### config.mk
export PLATFORM = asap7
export DESIGN_NAME = uart_tx_arbiter_flat
export DESIGN_NICKNAME = d
export VERILOG_FILES = /design/src/rtl/uart_tx_arbiter_if.sv /design/src/rtl/uart_tx_arbiter.sv /design/src/flat_wrapper.sv
export SDC_FILE = /design/constraint.sdc
export NUM_CORES = 1
export LEC_CHECK = 0
export ABC_CLOCK_PERIOD_IN_PS = 460
export CAP_MARGIN = 20
export CORE_ASPECT_RATIO = 1.5
export CORE_MARGIN = 1.5
export CORE_UTILIZATION = 40
export CORNER = BC
export CTS_BUF_LIST = BUFx4_ASAP7_75t_R BUFx8_ASAP7_75t_R BUFx16f_ASAP7_75t_R
export DETAILED_ROUTE_END_ITERATION = 10
export DONT_BUFFER_PORTS = 1
export GPL_TIMING_DRIVEN = 1
export PLACE_DENSITY = 0.69
export SYNTH_ARGS = -nofsm -noshare
export SYNTH_HDL_FRONTEND = slang
export SYNTH_SLANG_ARGS = --single-unit
### constraint.sdc
# times in ps, capacitances in fF
create_clock -name clk -period 460 [get_ports clk]
set_input_delay 46 -clock clk [delete_from_list [all_inputs] [get_ports clk]]
set_output_delay 46 -clock clk [all_outputs]
set_load 5 [all_outputs]
### src/rtl/uart_tx_arbiter_if.sv
`default_nettype none
// ============================================================================
// Module   : uart_tx_arbiter_if
// Brief    : Requester and UART-TX handshake bundle for uart_tx_arbiter.
// Revision : 1.0 - initial release
// ============================================================================
interface uart_tx_arbiter_if #(
  parameter int N_REQ  = 4,
  parameter int DATA_W = 8
);
  localparam int c_SRC_W = (N_REQ > 1) ? $clog2(N_REQ) : 1;

  logic [N_REQ-1:0]        req_valid_i;
  logic [N_REQ*DATA_W-1:0] req_data_i;
  logic [N_REQ-1:0]        req_last_i;
  logic [N_REQ-1:0]        req_ready_o;
  logic                    tx_valid_o;
  logic [DATA_W-1:0]       tx_data_o;
  logic [c_SRC_W-1:0]      tx_src_o;
  logic                    tx_ready_i;
  logic                    busy_o;
  logic                    err_timeout_o;

  // Requester/serializer side.
  modport master (
    output req_valid_i, req_data_i, req_last_i, tx_ready_i,
    input  req_ready_o, tx_valid_o, tx_data_o, tx_src_o, busy_o, err_timeout_o
  );

  // Arbiter side.
  modport slave (
    input  req_valid_i, req_data_i, req_last_i, tx_ready_i,
    output req_ready_o, tx_valid_o, tx_data_o, tx_src_o, busy_o, err_timeout_o
  );
endinterface
`default_nettype wire

### src/rtl/uart_tx_arbiter.sv
`default_nettype none
// ============================================================================
// Module   : uart_tx_arbiter
// Brief    : Round-robin, frame-locking arbiter sharing one UART TX byte channel.
// Revision : 1.0 - initial release
// ============================================================================
module uart_tx_arbiter #(
  parameter int N_REQ   = 4,
  parameter int DATA_W  = 8,
  parameter int LOCK_TO = 1024
) (
  input  logic             clk,
  input  logic             rst_n,
  uart_tx_arbiter_if.slave bus
);

  localparam int c_SRC_W = (N_REQ > 1) ? $clog2(N_REQ) : 1;
  localparam int c_POS_W = c_SRC_W + 1;
  localparam logic [c_POS_W-1:0] c_N_REQ   = c_POS_W'(N_REQ);
  localparam logic [c_SRC_W-1:0] c_RR_INIT = c_SRC_W'(N_REQ - 1);

  typedef enum logic [0:0] {
    ST_IDLE   = 1'b0,
    ST_LOCKED = 1'b1
  } state_t;

  state_t              r_state;
  state_t              w_state_nxt;
  logic [c_SRC_W-1:0]  r_rr_ptr;
  logic [c_SRC_W-1:0]  w_rr_ptr_nxt;
  logic [c_SRC_W-1:0]  r_lock_src;
  logic [c_SRC_W-1:0]  w_lock_src_nxt;

  logic                r_tx_valid;
  logic [DATA_W-1:0]   r_tx_data;
  logic [c_SRC_W-1:0]  r_tx_src;
  logic                r_err_timeout;

  logic                w_scan_vld;
  logic [c_SRC_W-1:0]  w_scan_idx;
  logic [c_POS_W-1:0]  w_scan_pos;
  logic                w_grant_vld;
  logic [c_SRC_W-1:0]  w_grant_idx;
  logic [DATA_W-1:0]   w_grant_data;
  logic                w_grant_last;
  logic                w_out_free;
  logic                w_accept;
  logic                w_to_fire;
  logic [N_REQ-1:0]    w_req_ready;

  // Rotating scan from rr_ptr+1; the descending loop leaves the nearest
  // valid requester as the final assignment.
  always_comb begin
    w_scan_vld = 1'b0;
    w_scan_idx = '0;
    w_scan_pos = '0;
    for (int k = N_REQ; k >= 1; k--) begin
      w_scan_pos = {1'b0, r_rr_ptr} + c_POS_W'(k);
      if (w_scan_pos >= c_N_REQ) begin
        w_scan_pos = w_scan_pos - c_N_REQ;
      end
      if (bus.req_valid_i[w_scan_pos[c_SRC_W-1:0]]) begin
        w_scan_vld = 1'b1;
        w_scan_idx = w_scan_pos[c_SRC_W-1:0];
      end
    end
  end

  always_comb begin
    w_grant_vld = 1'b0;
    w_grant_idx = r_lock_src;
    if (r_state == ST_LOCKED) begin
      w_grant_vld = bus.req_valid_i[r_lock_src];
    end else begin
      w_grant_vld = w_scan_vld;
      w_grant_idx = w_scan_idx;
    end
  end

  assign w_out_free   = ~r_tx_valid | bus.tx_ready_i;
  assign w_accept     = w_grant_vld & w_out_free;
  assign w_grant_data = bus.req_data_i[w_grant_idx*DATA_W +: DATA_W];
  assign w_grant_last = bus.req_last_i[w_grant_idx];

  always_comb begin
    w_req_ready = '0;
    if (w_accept) begin
      w_req_ready[w_grant_idx] = 1'b1;
    end
  end

  // Lock watchdog: counts only cycles where the owner presents nothing, so
  // output backpressure never contributes.
  generate
    if (LOCK_TO > 0) begin : g_timeout
      localparam int c_CNT_W = (LOCK_TO > 1) ? $clog2(LOCK_TO) : 1;
      localparam logic [c_CNT_W-1:0] c_TO_LAST = c_CNT_W'(LOCK_TO - 1);

      logic [c_CNT_W-1:0] r_to_cnt;
      logic [c_CNT_W-1:0] w_to_cnt_nxt;
      logic               w_fire;

      always_comb begin
        w_fire       = 1'b0;
        w_to_cnt_nxt = '0;
        if ((r_state == ST_LOCKED) && !bus.req_valid_i[r_lock_src]) begin
          if (r_to_cnt == c_TO_LAST) begin
            w_fire = 1'b1;
          end else begin
            w_to_cnt_nxt = r_to_cnt + 1'b1;
          end
        end
      end

      always_ff @(posedge clk or negedge rst_n) begin
        if (!rst_n) begin
          r_to_cnt <= '0;
        end else begin
          r_to_cnt <= w_to_cnt_nxt;
        end
      end

      assign w_to_fire = w_fire;
    end else begin : g_no_timeout
      assign w_to_fire = 1'b0;
    end
  endgenerate

  always_comb begin
    w_state_nxt    = r_state;
    w_rr_ptr_nxt   = r_rr_ptr;
    w_lock_src_nxt = r_lock_src;
    case (r_state)
      ST_IDLE: begin
        if (w_accept) begin
          w_rr_ptr_nxt = w_grant_idx;
          if (!w_grant_last) begin
            w_state_nxt    = ST_LOCKED;
            w_lock_src_nxt = w_grant_idx;
          end
        end
      end
      ST_LOCKED: begin
        if (w_accept) begin
          if (w_grant_last) begin
            w_state_nxt = ST_IDLE;
          end
        end else if (w_to_fire) begin
          w_state_nxt = ST_IDLE;
        end
      end
      default: begin
        w_state_nxt = ST_IDLE;
      end
    endcase
  end

  always_ff @(posedge clk or negedge rst_n) begin
    if (!rst_n) begin
      r_state    <= ST_IDLE;
      r_rr_ptr   <= c_RR_INIT;
      r_lock_src <= '0;
    end else begin
      r_state    <= w_state_nxt;
      r_rr_ptr   <= w_rr_ptr_nxt;
      r_lock_src <= w_lock_src_nxt;
    end
  end

  // Single-entry output register; a same-cycle drain and accept overwrite
  // the entry so the serializer sees no bubble.
  always_ff @(posedge clk or negedge rst_n) begin
    if (!rst_n) begin
      r_tx_valid    <= 1'b0;
      r_tx_data     <= '0;
      r_tx_src      <= '0;
      r_err_timeout <= 1'b0;
    end else begin
      r_err_timeout <= w_to_fire;
      if (w_accept) begin
        r_tx_valid <= 1'b1;
        r_tx_data  <= w_grant_data;
        r_tx_src   <= w_grant_idx;
      end else if (bus.tx_ready_i) begin
        r_tx_valid <= 1'b0;
      end
    end
  end

  assign bus.req_ready_o   = w_req_ready;
  assign bus.tx_valid_o    = r_tx_valid;
  assign bus.tx_data_o     = r_tx_data;
  assign bus.tx_src_o      = r_tx_src;
  assign bus.busy_o        = (r_state == ST_LOCKED) | r_tx_valid;
  assign bus.err_timeout_o = r_err_timeout;

endmodule
`default_nettype wire

### src/flat_wrapper.sv
// flat-port wrapper written by rule: the top's interface ports become plain ports
module uart_tx_arbiter_flat 
#(
  parameter int N_REQ   = 4,
  parameter int DATA_W  = 8,
  parameter int LOCK_TO = 1024
)
  (clk, rst_n, bus_req_valid_i, bus_req_data_i, bus_req_last_i, bus_tx_ready_i, bus_req_ready_o, bus_tx_valid_o, bus_tx_data_o, bus_tx_src_o, bus_busy_o, bus_err_timeout_o);
  uart_tx_arbiter_if #(.N_REQ(N_REQ), .DATA_W(DATA_W)) bus_i ();
  input  logic clk;
  input  logic rst_n;
  input wire logic [$bits(bus_i.req_valid_i)-1:0] bus_req_valid_i;
  input wire logic [$bits(bus_i.req_data_i)-1:0] bus_req_data_i;
  input wire logic [$bits(bus_i.req_last_i)-1:0] bus_req_last_i;
  input wire logic [$bits(bus_i.tx_ready_i)-1:0] bus_tx_ready_i;
  output wire logic [$bits(bus_i.req_ready_o)-1:0] bus_req_ready_o;
  output wire logic [$bits(bus_i.tx_valid_o)-1:0] bus_tx_valid_o;
  output wire logic [$bits(bus_i.tx_data_o)-1:0] bus_tx_data_o;
  output wire logic [$bits(bus_i.tx_src_o)-1:0] bus_tx_src_o;
  output wire logic [$bits(bus_i.busy_o)-1:0] bus_busy_o;
  output wire logic [$bits(bus_i.err_timeout_o)-1:0] bus_err_timeout_o;
  assign bus_i.req_valid_i = bus_req_valid_i;
  assign bus_i.req_data_i = bus_req_data_i;
  assign bus_i.req_last_i = bus_req_last_i;
  assign bus_i.tx_ready_i = bus_tx_ready_i;
  assign bus_req_ready_o = bus_i.req_ready_o;
  assign bus_tx_valid_o = bus_i.tx_valid_o;
  assign bus_tx_data_o = bus_i.tx_data_o;
  assign bus_tx_src_o = bus_i.tx_src_o;
  assign bus_busy_o = bus_i.busy_o;
  assign bus_err_timeout_o = bus_i.err_timeout_o;
  uart_tx_arbiter #(.N_REQ(N_REQ), .DATA_W(DATA_W), .LOCK_TO(LOCK_TO)) u_core (.clk(clk), .rst_n(rst_n), .bus(bus_i));
endmodule
==> results of run 1 <==
## registers in the layout, indices dropped and copies added (netlist names)
name,count
u_core.g_timeout.r_to_cnt,10
u_core.r_state,1
u_core.bus.err_timeout_o,1
u_core.r_lock_src,2
u_core.bus.tx_valid_o,1
u_core.bus.tx_src_o,2
u_core.bus.tx_data_o,8
u_core.r_rr_ptr,2
## timing repair
item	in CTS	in global routing
endpoints found under the hold margin	28	0
setup endpoints to repair	0	0
hold buffers	2	0
## metal layers
| layer | track usage [%] | share of wire [%] |
|---|---|---|
| M2 | 11.2 | 34 |
| M3 | 10.1 | 47 |
| M4 | 2.69 | 12 |
| M5 | 2.44 | 7.1 |
| M6 | 0 | 0 |
| M7 | 0 | 0 |
## where the power goes
part           internal (mW)  switching (mW)  total (mW)
Combinational          0.120           0.200       0.320
Clock                 0.0166          0.0269      0.0434
Sequential             0.121          0.0278       0.148
## final cells by class
class                           count  area, µm²
Sequential cell                    27       10.2
Clock buffer                        3      0.306
Inverter                           25       1.12
Fill cell                         340       32.5
Tap cell                           70       2.04
Multi-Input combinational cell    121       13.6
Clock inverter                      1     0.0583
Tie cell                           27       1.18
Timing Repair Buffer                2      0.146
## kinds of logic (layout without fill, tap and decap cells)
| family | after synthesis | in the layout | synth area share, % |
|---|---|---|---|
| other | 1 | 27 | 0.171 |
| and+or+nand+nor | 58 | 58 | 20.1 |
| xor gates and xnor gates | 4 | 4 | 2.50 |
| buffers and inverters | 32 | 31 | 6.71 |
| AOI/OAI and AO/OA | 59 | 59 | 30.6 |
| DFF | 27 | 27 | 39.9 |
## how the worst min path moves through the flow
stage	from	end	slack [ps]	depth (start not counted)
floorplan	rst_n	u_core.r_rr_ptr[0]	20	0
global placement	rst_n	u_core.g_timeout.r_to_cnt[9]	30	0
detailed placement	rst_n	u_core.g_timeout.r_to_cnt[9]	30	0
CTS	bus_tx_ready_i	u_core.bus.tx_valid_o	7	2
global route	bus_tx_ready_i	u_core.bus.tx_valid_o	6	2
finish	bus_tx_ready_i	u_core.bus.tx_valid_o	7	2
## cells in the final DEF, fill, tap and decap left out, types with 4 or more instances in the layout
master,instances
AOI221x1,7
OA21x2,10
NOR2x1,6
AO221x1,4
INVx1,23
OR3x1,5
OAI21x1,5
AND2x2,21
DFFASRHQNx1,27
TIEHIx1,27
AO21x1,8
NAND2x1,11
AND3x1,8
OA211x2,7
AOI21x1,7
AOI211x1,7
## through the flow
step                      area [µm²]  worst slack (ps)  hold slack, ps  utilization (%)  cells
after floorplan                 26.8               203            20.2                -    207
after global routing            28.7               133            5.90             46.9    276
after global placement          28.2               186            30.1             46.1    270
after detailed placement        28.2               179            30.2             46.1    270
final                           28.7               144            6.72             46.9    276
after CTS                       28.7               142            6.83             46.9    276
==> out/qor.csv, run 1 <==
stage;metric;value;unit
placed_design;HPWL after DPL;435;µm
die;starting density of the core;41.9;%
synth;synthesized area;25.6;µm²
synth;Main synth FF type;DFFASRHQNx1;
clock_network;H-tree Lvls;1;
detailed_routing;WL M3;256;µm
worst_setup_path;Slowest-stage cell, CP;DFFASRHQNx1;
die;io pins;60;
worst_setup_path;Critical R2R Launch;u_core.r_rr_ptr[1];
timing;endpoints failing hold;0;
worst_setup_path;R2R setup slack;179;ps
synth;Post-Synthesis Cells;181;
clock_network;# clock sinks;27;
synth;post-synth cell types;30;
timing;fmax;3170;MHz
clock_network;total CTS buffers;3;
timing;Pins Over Slew Limit;0;
global_routing;first-pass GRT wire length;847;µm
finish;Nets;250;
worst_setup_path;WP depth;5;
synth;Yosys warning count;1;
die;die extent in y;12.8;µm
timing;RSZ-0062 raised after global routing;false;
pwr;Leakage;12.1;nW
worst_setup_path;critical path class;register to output port;
worst_setup_path;Worst Path Required;414;ps
detailed_routing;routed length per instance;1.98;µm
pwr;pwr dens;17800;mW/mm²
clock_network;latest clock arrival within the worst-skew pair;41;ps
die;Placeable Area;61.2;µm²
clock_network;clk buf depth;2;
timing;Final Setup Violations;0;
worst_setup_path;Buf/Inv on CP;0;
worst_setup_path;crit path DAT;270;ps
die;num rows;35;
worst_setup_path;Worst setup endpoint;bus_req_ready_o[2];
detailed_routing;# DRC;0;
timing;Clock Skew;2.81;ps
global_routing;GRT Util Overall;5.38;%
detailed_routing;WL final;546;µm
worst_setup_path;critical-path cell list;AND2x2, AO21x1, AO221x2, OAI21x1, AND3x1;
worst_setup_path;crit end category;output port;
synth;share of the synthesized area in the top cell type;39.9;%
clock_network;CTS root buf;BUFx4;
placed_design;GPL Wtd Cong;0.536;
clock_network;clock slew at reported path FFs;22;ps
placed_design;# port buffers;0;
finish;Antenna Cells;0;
detailed_routing;vias per cell;6.50;
worst_setup_path;max incr delay on CP;57;ps
synth;sequential-to-total area share from yosys stat;39.9;%
global_routing;number of global-route vias before repair;1651;
worst_setup_path;Worst Setup SP;u_core.r_rr_ptr[1];
finish;share of layout cells above drive strength 1;27.2;%
detailed_routing;wl on M2;184;µm
hold_path;Min-Delay Path Class;input port to register;
detailed_routing;Initial DRT Pass Iterations;2;
worst_setup_path;startpoint class of the critical path;register;
global_routing;pin count of the biggest net entering global routing;28;
synth;most frequent cell after synthesis;DFFASRHQNx1;
worst_setup_path;CP max FO;20;
detailed_routing;Initial DRC Count;63;
synth;flops & latches, synth;27;
run_status;status;finished clean;
clock_network;CTS tree;done;
die;full die area;122;µm²
worst_setup_path;Reg2Reg Depth;7;
synth;syn avg cell area;0.142;µm²
job;max_cap viols;0;
detailed_routing;Detail Route Antenna Nets;0;
timing;post-route clock period utilization;68.7;%
synth;top cells by area in the synthesized netlist;DFFASRHQNx1 (40%), AND2x2 (7.2%), AOI221x1 (5.6%), AOI211x1 (4.8%), OA21x2 (4.0%);
synth;asr flop ratio synth;100;%
pwr;VDD IR max;3.68;mV
synth;Synth top cells by count;DFFASRHQNx1 (27), INVx1 (23), AND2x2 (21);
detailed_routing;Routed M4 length;65;µm
synth;Synth area leader;DFFASRHQNx1;
timing;Rel. slew slack;63.4;%
finish;Layout area overhead;12.1;%
worst_setup_path;largest delay contributor family on the critical path;compound AO/OA/AOI/OAI gates;
die;DIE WIDTH;9.54;µm
timing;Setup TNS;0;ps
clock_network;Post-CTS Setup Repair Bufs;0;
worst_setup_path;r2r endpoint;u_core.r_lock_src[0];
clock_network;CTS resizes;0;
detailed_routing;vias post-DR;1795;
timing;Slew @ Worst Pin;117;ps
global_routing;GRT overflow;0;
timing;fin crit period;316;ps
pwr;total power;0.512;mW
Power figures use the tool's default switching activity.
==> run 2: changes to the inputs <==
- ABC_CLOCK_PERIOD_IN_PS: 460 -> 260
- PLACE_DENSITY: 0.69 -> 0.71
- clock period: 460 -> 260 ps (I/O delays scaled with it)
==> run 2 against run 1 <==
Die area unchanged. Total power increased by 100%. Critical endpoint unchanged. Utilization increased by 4.8 points. Clock power increased by 81%. Via count increased by 8.5%. Sequential power increased by 72%. Global-route usage increased by 0.45 points. Design area increased by 10%. Combinational power increased by 120%. Hold slack got worse by 6.3 ps. Clock skew decreased by 0.24 ps. Count of clock-buffer cells in the layout unchanged.
==> out/qor.csv, run 2 (same netlist as run 1, synthesis figures left out) <==
stage;metric;value;unit;change
run_status;status;finished clean;;
finish;share of layout cells above drive strength 1;38.3;%;+11 points
worst_setup_path;crit end category;output port;;
clock_network;latest clock arrival within the worst-skew pair;41;ps;about the same
global_routing;number of global-route vias before repair;1868;;+13%
clock_network;clk buf depth;2;;unchanged
die;Placeable Area;61.2;µm²;unchanged
pwr;Gate power share;67.9;%;+5.4 points
worst_setup_path;critical path class;register to output port;;
worst_setup_path;Critical R2R Launch;u_core.r_rr_ptr[1];;
detailed_routing;WL final;579;µm;+6.0%
finish;Largest Register;u_core.g_timeout.r_to_cnt;;
clock_network;total CTS buffers;3;;unchanged
clock_network;CTS root buf;BUFx4;;
clock_network;# clock sinks;27;;unchanged
worst_setup_path;startpoint class of the critical path;register;;
global_routing;GRT overflow;0;;unchanged
timing;Final Setup Violations;0;;unchanged
die;die extent in y;12.8;µm;unchanged
placed_design;# port buffers;0;;unchanged
pwr;internal power;0.559;mW;+120%
die;starting density of the core;41.9;%;unchanged
detailed_routing;Routed M4 length;70;µm;+7.7%
timing;fmax;3940;MHz;
detailed_routing;WL M3;262;µm;+2.3%
die;full die area;122;µm²;unchanged
clock_network;CTS tree;done;;
die;num rows;35;;unchanged
finish;max FFs per register;10;;unchanged
detailed_routing;# DRC;0;;unchanged
detailed_routing;routed length per instance;1.87;µm;-5.6%
finish;commonest non-fill, non-tap cells in the layout;DFFASRHQNx1 (27), TIEHIx1 (27), INVx1 (23), BUFx2 (23), AND2x2 (21);;
worst_setup_path;Worst Path Required;234;ps;-180 ps
detailed_routing;Initial DRC Count;50;;-21%
hold_path;Min-Delay Path Class;input port to register;;
pwr;Seq pwr share;24.5;%;-4.5 points
global_routing;GRT Util Overall;5.83;%;+0.45 points
worst_setup_path;Worst Setup SP;u_core.r_rr_ptr[1];;
timing;Pins Over Slew Limit;0;;unchanged
finish;Final Non-Filler Cells;310;;+12%
pwr;Leakage;14.2;nW;+18%
detailed_routing;vias per cell;6.28;;-3.4%
detailed_routing;wl on M2;203;µm;+10%
pwr;Clk pwr share;7.5;%;-1.0 points
clock_network;clock slew at reported path FFs;22;ps;about the same
detailed_routing;top routing layer used;M5;;
detailed_routing;Initial DRT Pass Iterations;4;;+2
pwr;VDD IR max;5.61;mV;+53%
worst_setup_path;Worst setup endpoint;bus_req_ready_o[2];;
finish;Util after Layout;51.7;%;+4.8 points
timing;Rel. slew slack;69.8;%;+6.4 points
worst_setup_path;Reg2Reg Depth;10;;+3
worst_setup_path;r2r endpoint;u_core.bus.tx_data_o[1];;
global_routing;pin count of the biggest net entering global routing;28;;unchanged
timing;Slew @ Worst Pin;96.5;ps;-20.6 ps
timing;post-route clock period utilization;97.5;%;
pwr;Sw Ratio;46.3;%;-3.4 points
global_routing;first-pass GRT wire length;915;µm;+8.0%
job;max_cap viols;0;;unchanged
worst_setup_path;crit path DAT;228;ps;-42 ps
pwr;Sw Pwr;0.482;mW;+89%
finish;Nets;284;;+14%
pwr;pwr dens;32900;mW/mm²;+85%
timing;fin crit period;254;ps;
finish;Layout area overhead;23.4;%;
die;io pins;60;;unchanged
clock_network;H-tree Lvls;1;;unchanged
die;DIE WIDTH;9.54;µm;unchanged
placed_design;GPL Wtd Cong;0.534;;-0.28%
detailed_routing;Detail Route Antenna Nets;0;;unchanged
placed_design;HPWL after DPL;434;µm;-0.32%
worst_setup_path;CP max FO;10;;-50%
placed_design;dpl cells;276;;+2.2%
worst_setup_path;R2R setup slack;10;ps;-169 ps
detailed_routing;vias post-DR;1948;;+8.5%
timing;Clock Skew;2.56;ps;-0.242 ps
finish;Antenna Cells;0;;unchanged
timing;endpoints failing hold;0;;unchanged
## run 2: cell count changes in the layout (fill, tap and decap cells not counted), sizes merged
cell and change:
BUF +34
## run 2: power by group through the flow
stage | Combinational, mW | Sequential, mW | Clock [mW]
after floorplan | 0.550 | 0.257 | 0
after global placement | 0.587 | 0.267 | 0
after detailed placement | 0.591 | 0.267 | 0
after CTS | 0.692 | 0.255 | 0.0800
after global routing | 0.741 | 0.258 | 0.0837
final | 0.708 | 0.255 | 0.0786
## run 2: through the flow
| step | setup slack, ps | power [mW] | instance area [µm²] | hold WS [ps] | TNS [ps] |
|---|---|---|---|---|---|
| 6_report | 6.39 | 1.04 | 31.7 | 0.369 | 0 |
| 5_1_grt | -0.349 | 1.08 | 31.7 | 1.59 | -0.349 |
| 4_1_cts | 0.807 | 1.03 | 31.4 | 0.658 | 0 |
| 3_5_place_dp | 24.8 | 0.859 | 28.8 | 6.79 | 0 |
| 3_3_place_gp | 27.2 | 0.854 | 28.8 | 9.37 | 0 |
| 2_1_floorplan | 23.1 | 0.806 | 26.8 | 0.208 | 0 |
## run 2: final cells by class
cell class	count	area (µm²)
timing repair buffer	36	2.93
clock buffer	3	0.306
fill	330	29.6
tie	27	1.18
sequential	27	10.2
tap	70	2.04
clock inverter	1	0.0583
inverter	25	1.12
multi-input combinational	121	13.8
## run 2: critical path, cell delays in order, from the launching register on
cell	delay, ps
DFFASRHQNx1	55
AND2x2	21
AO21x1	18
AO221x2	29
OAI21x1	17
BUFx6f	19
AND3x4	24
## run 2: how the worst min path moves through the flow
stage | start | endpoint | slack [ps] | depth (start not counted)
after floorplan | rst_n | u_core.r_rr_ptr[0] | 0.2 | 0
after global placement | rst_n | u_core.r_rr_ptr[0] | 9 | 0
after detailed placement | rst_n | u_core.r_rr_ptr[0] | 7 | 0
after CTS | bus_req_data_i[30] | u_core.bus.tx_data_o[6] | 0.7 | 3
after global routing | bus_req_data_i[4] | u_core.bus.tx_data_o[4] | 2 | 3
final | bus_req_data_i[29] | u_core.bus.tx_data_o[5] | 0.4 | 3
## run 2: per-layer routing
layer / up-vias / track usage (%)
M5: 0 / 2.95
M2: 1059 / 12.3
M3: 138 / 10.8
M1: 722 / -
M7: - / 0
M6: 0 / 0
M4: 29 / 2.72
## run 2: repair_timing
action | 4_1_cts | 5_1_grt
hold endpoints to repair | 36 | 0
hold buffers | 23 | 0
pin swaps | 2 | 1
setup buffers | 5 | 2
resized for setup | 3 | 2
endpoints found under the setup margin | 4 | 4
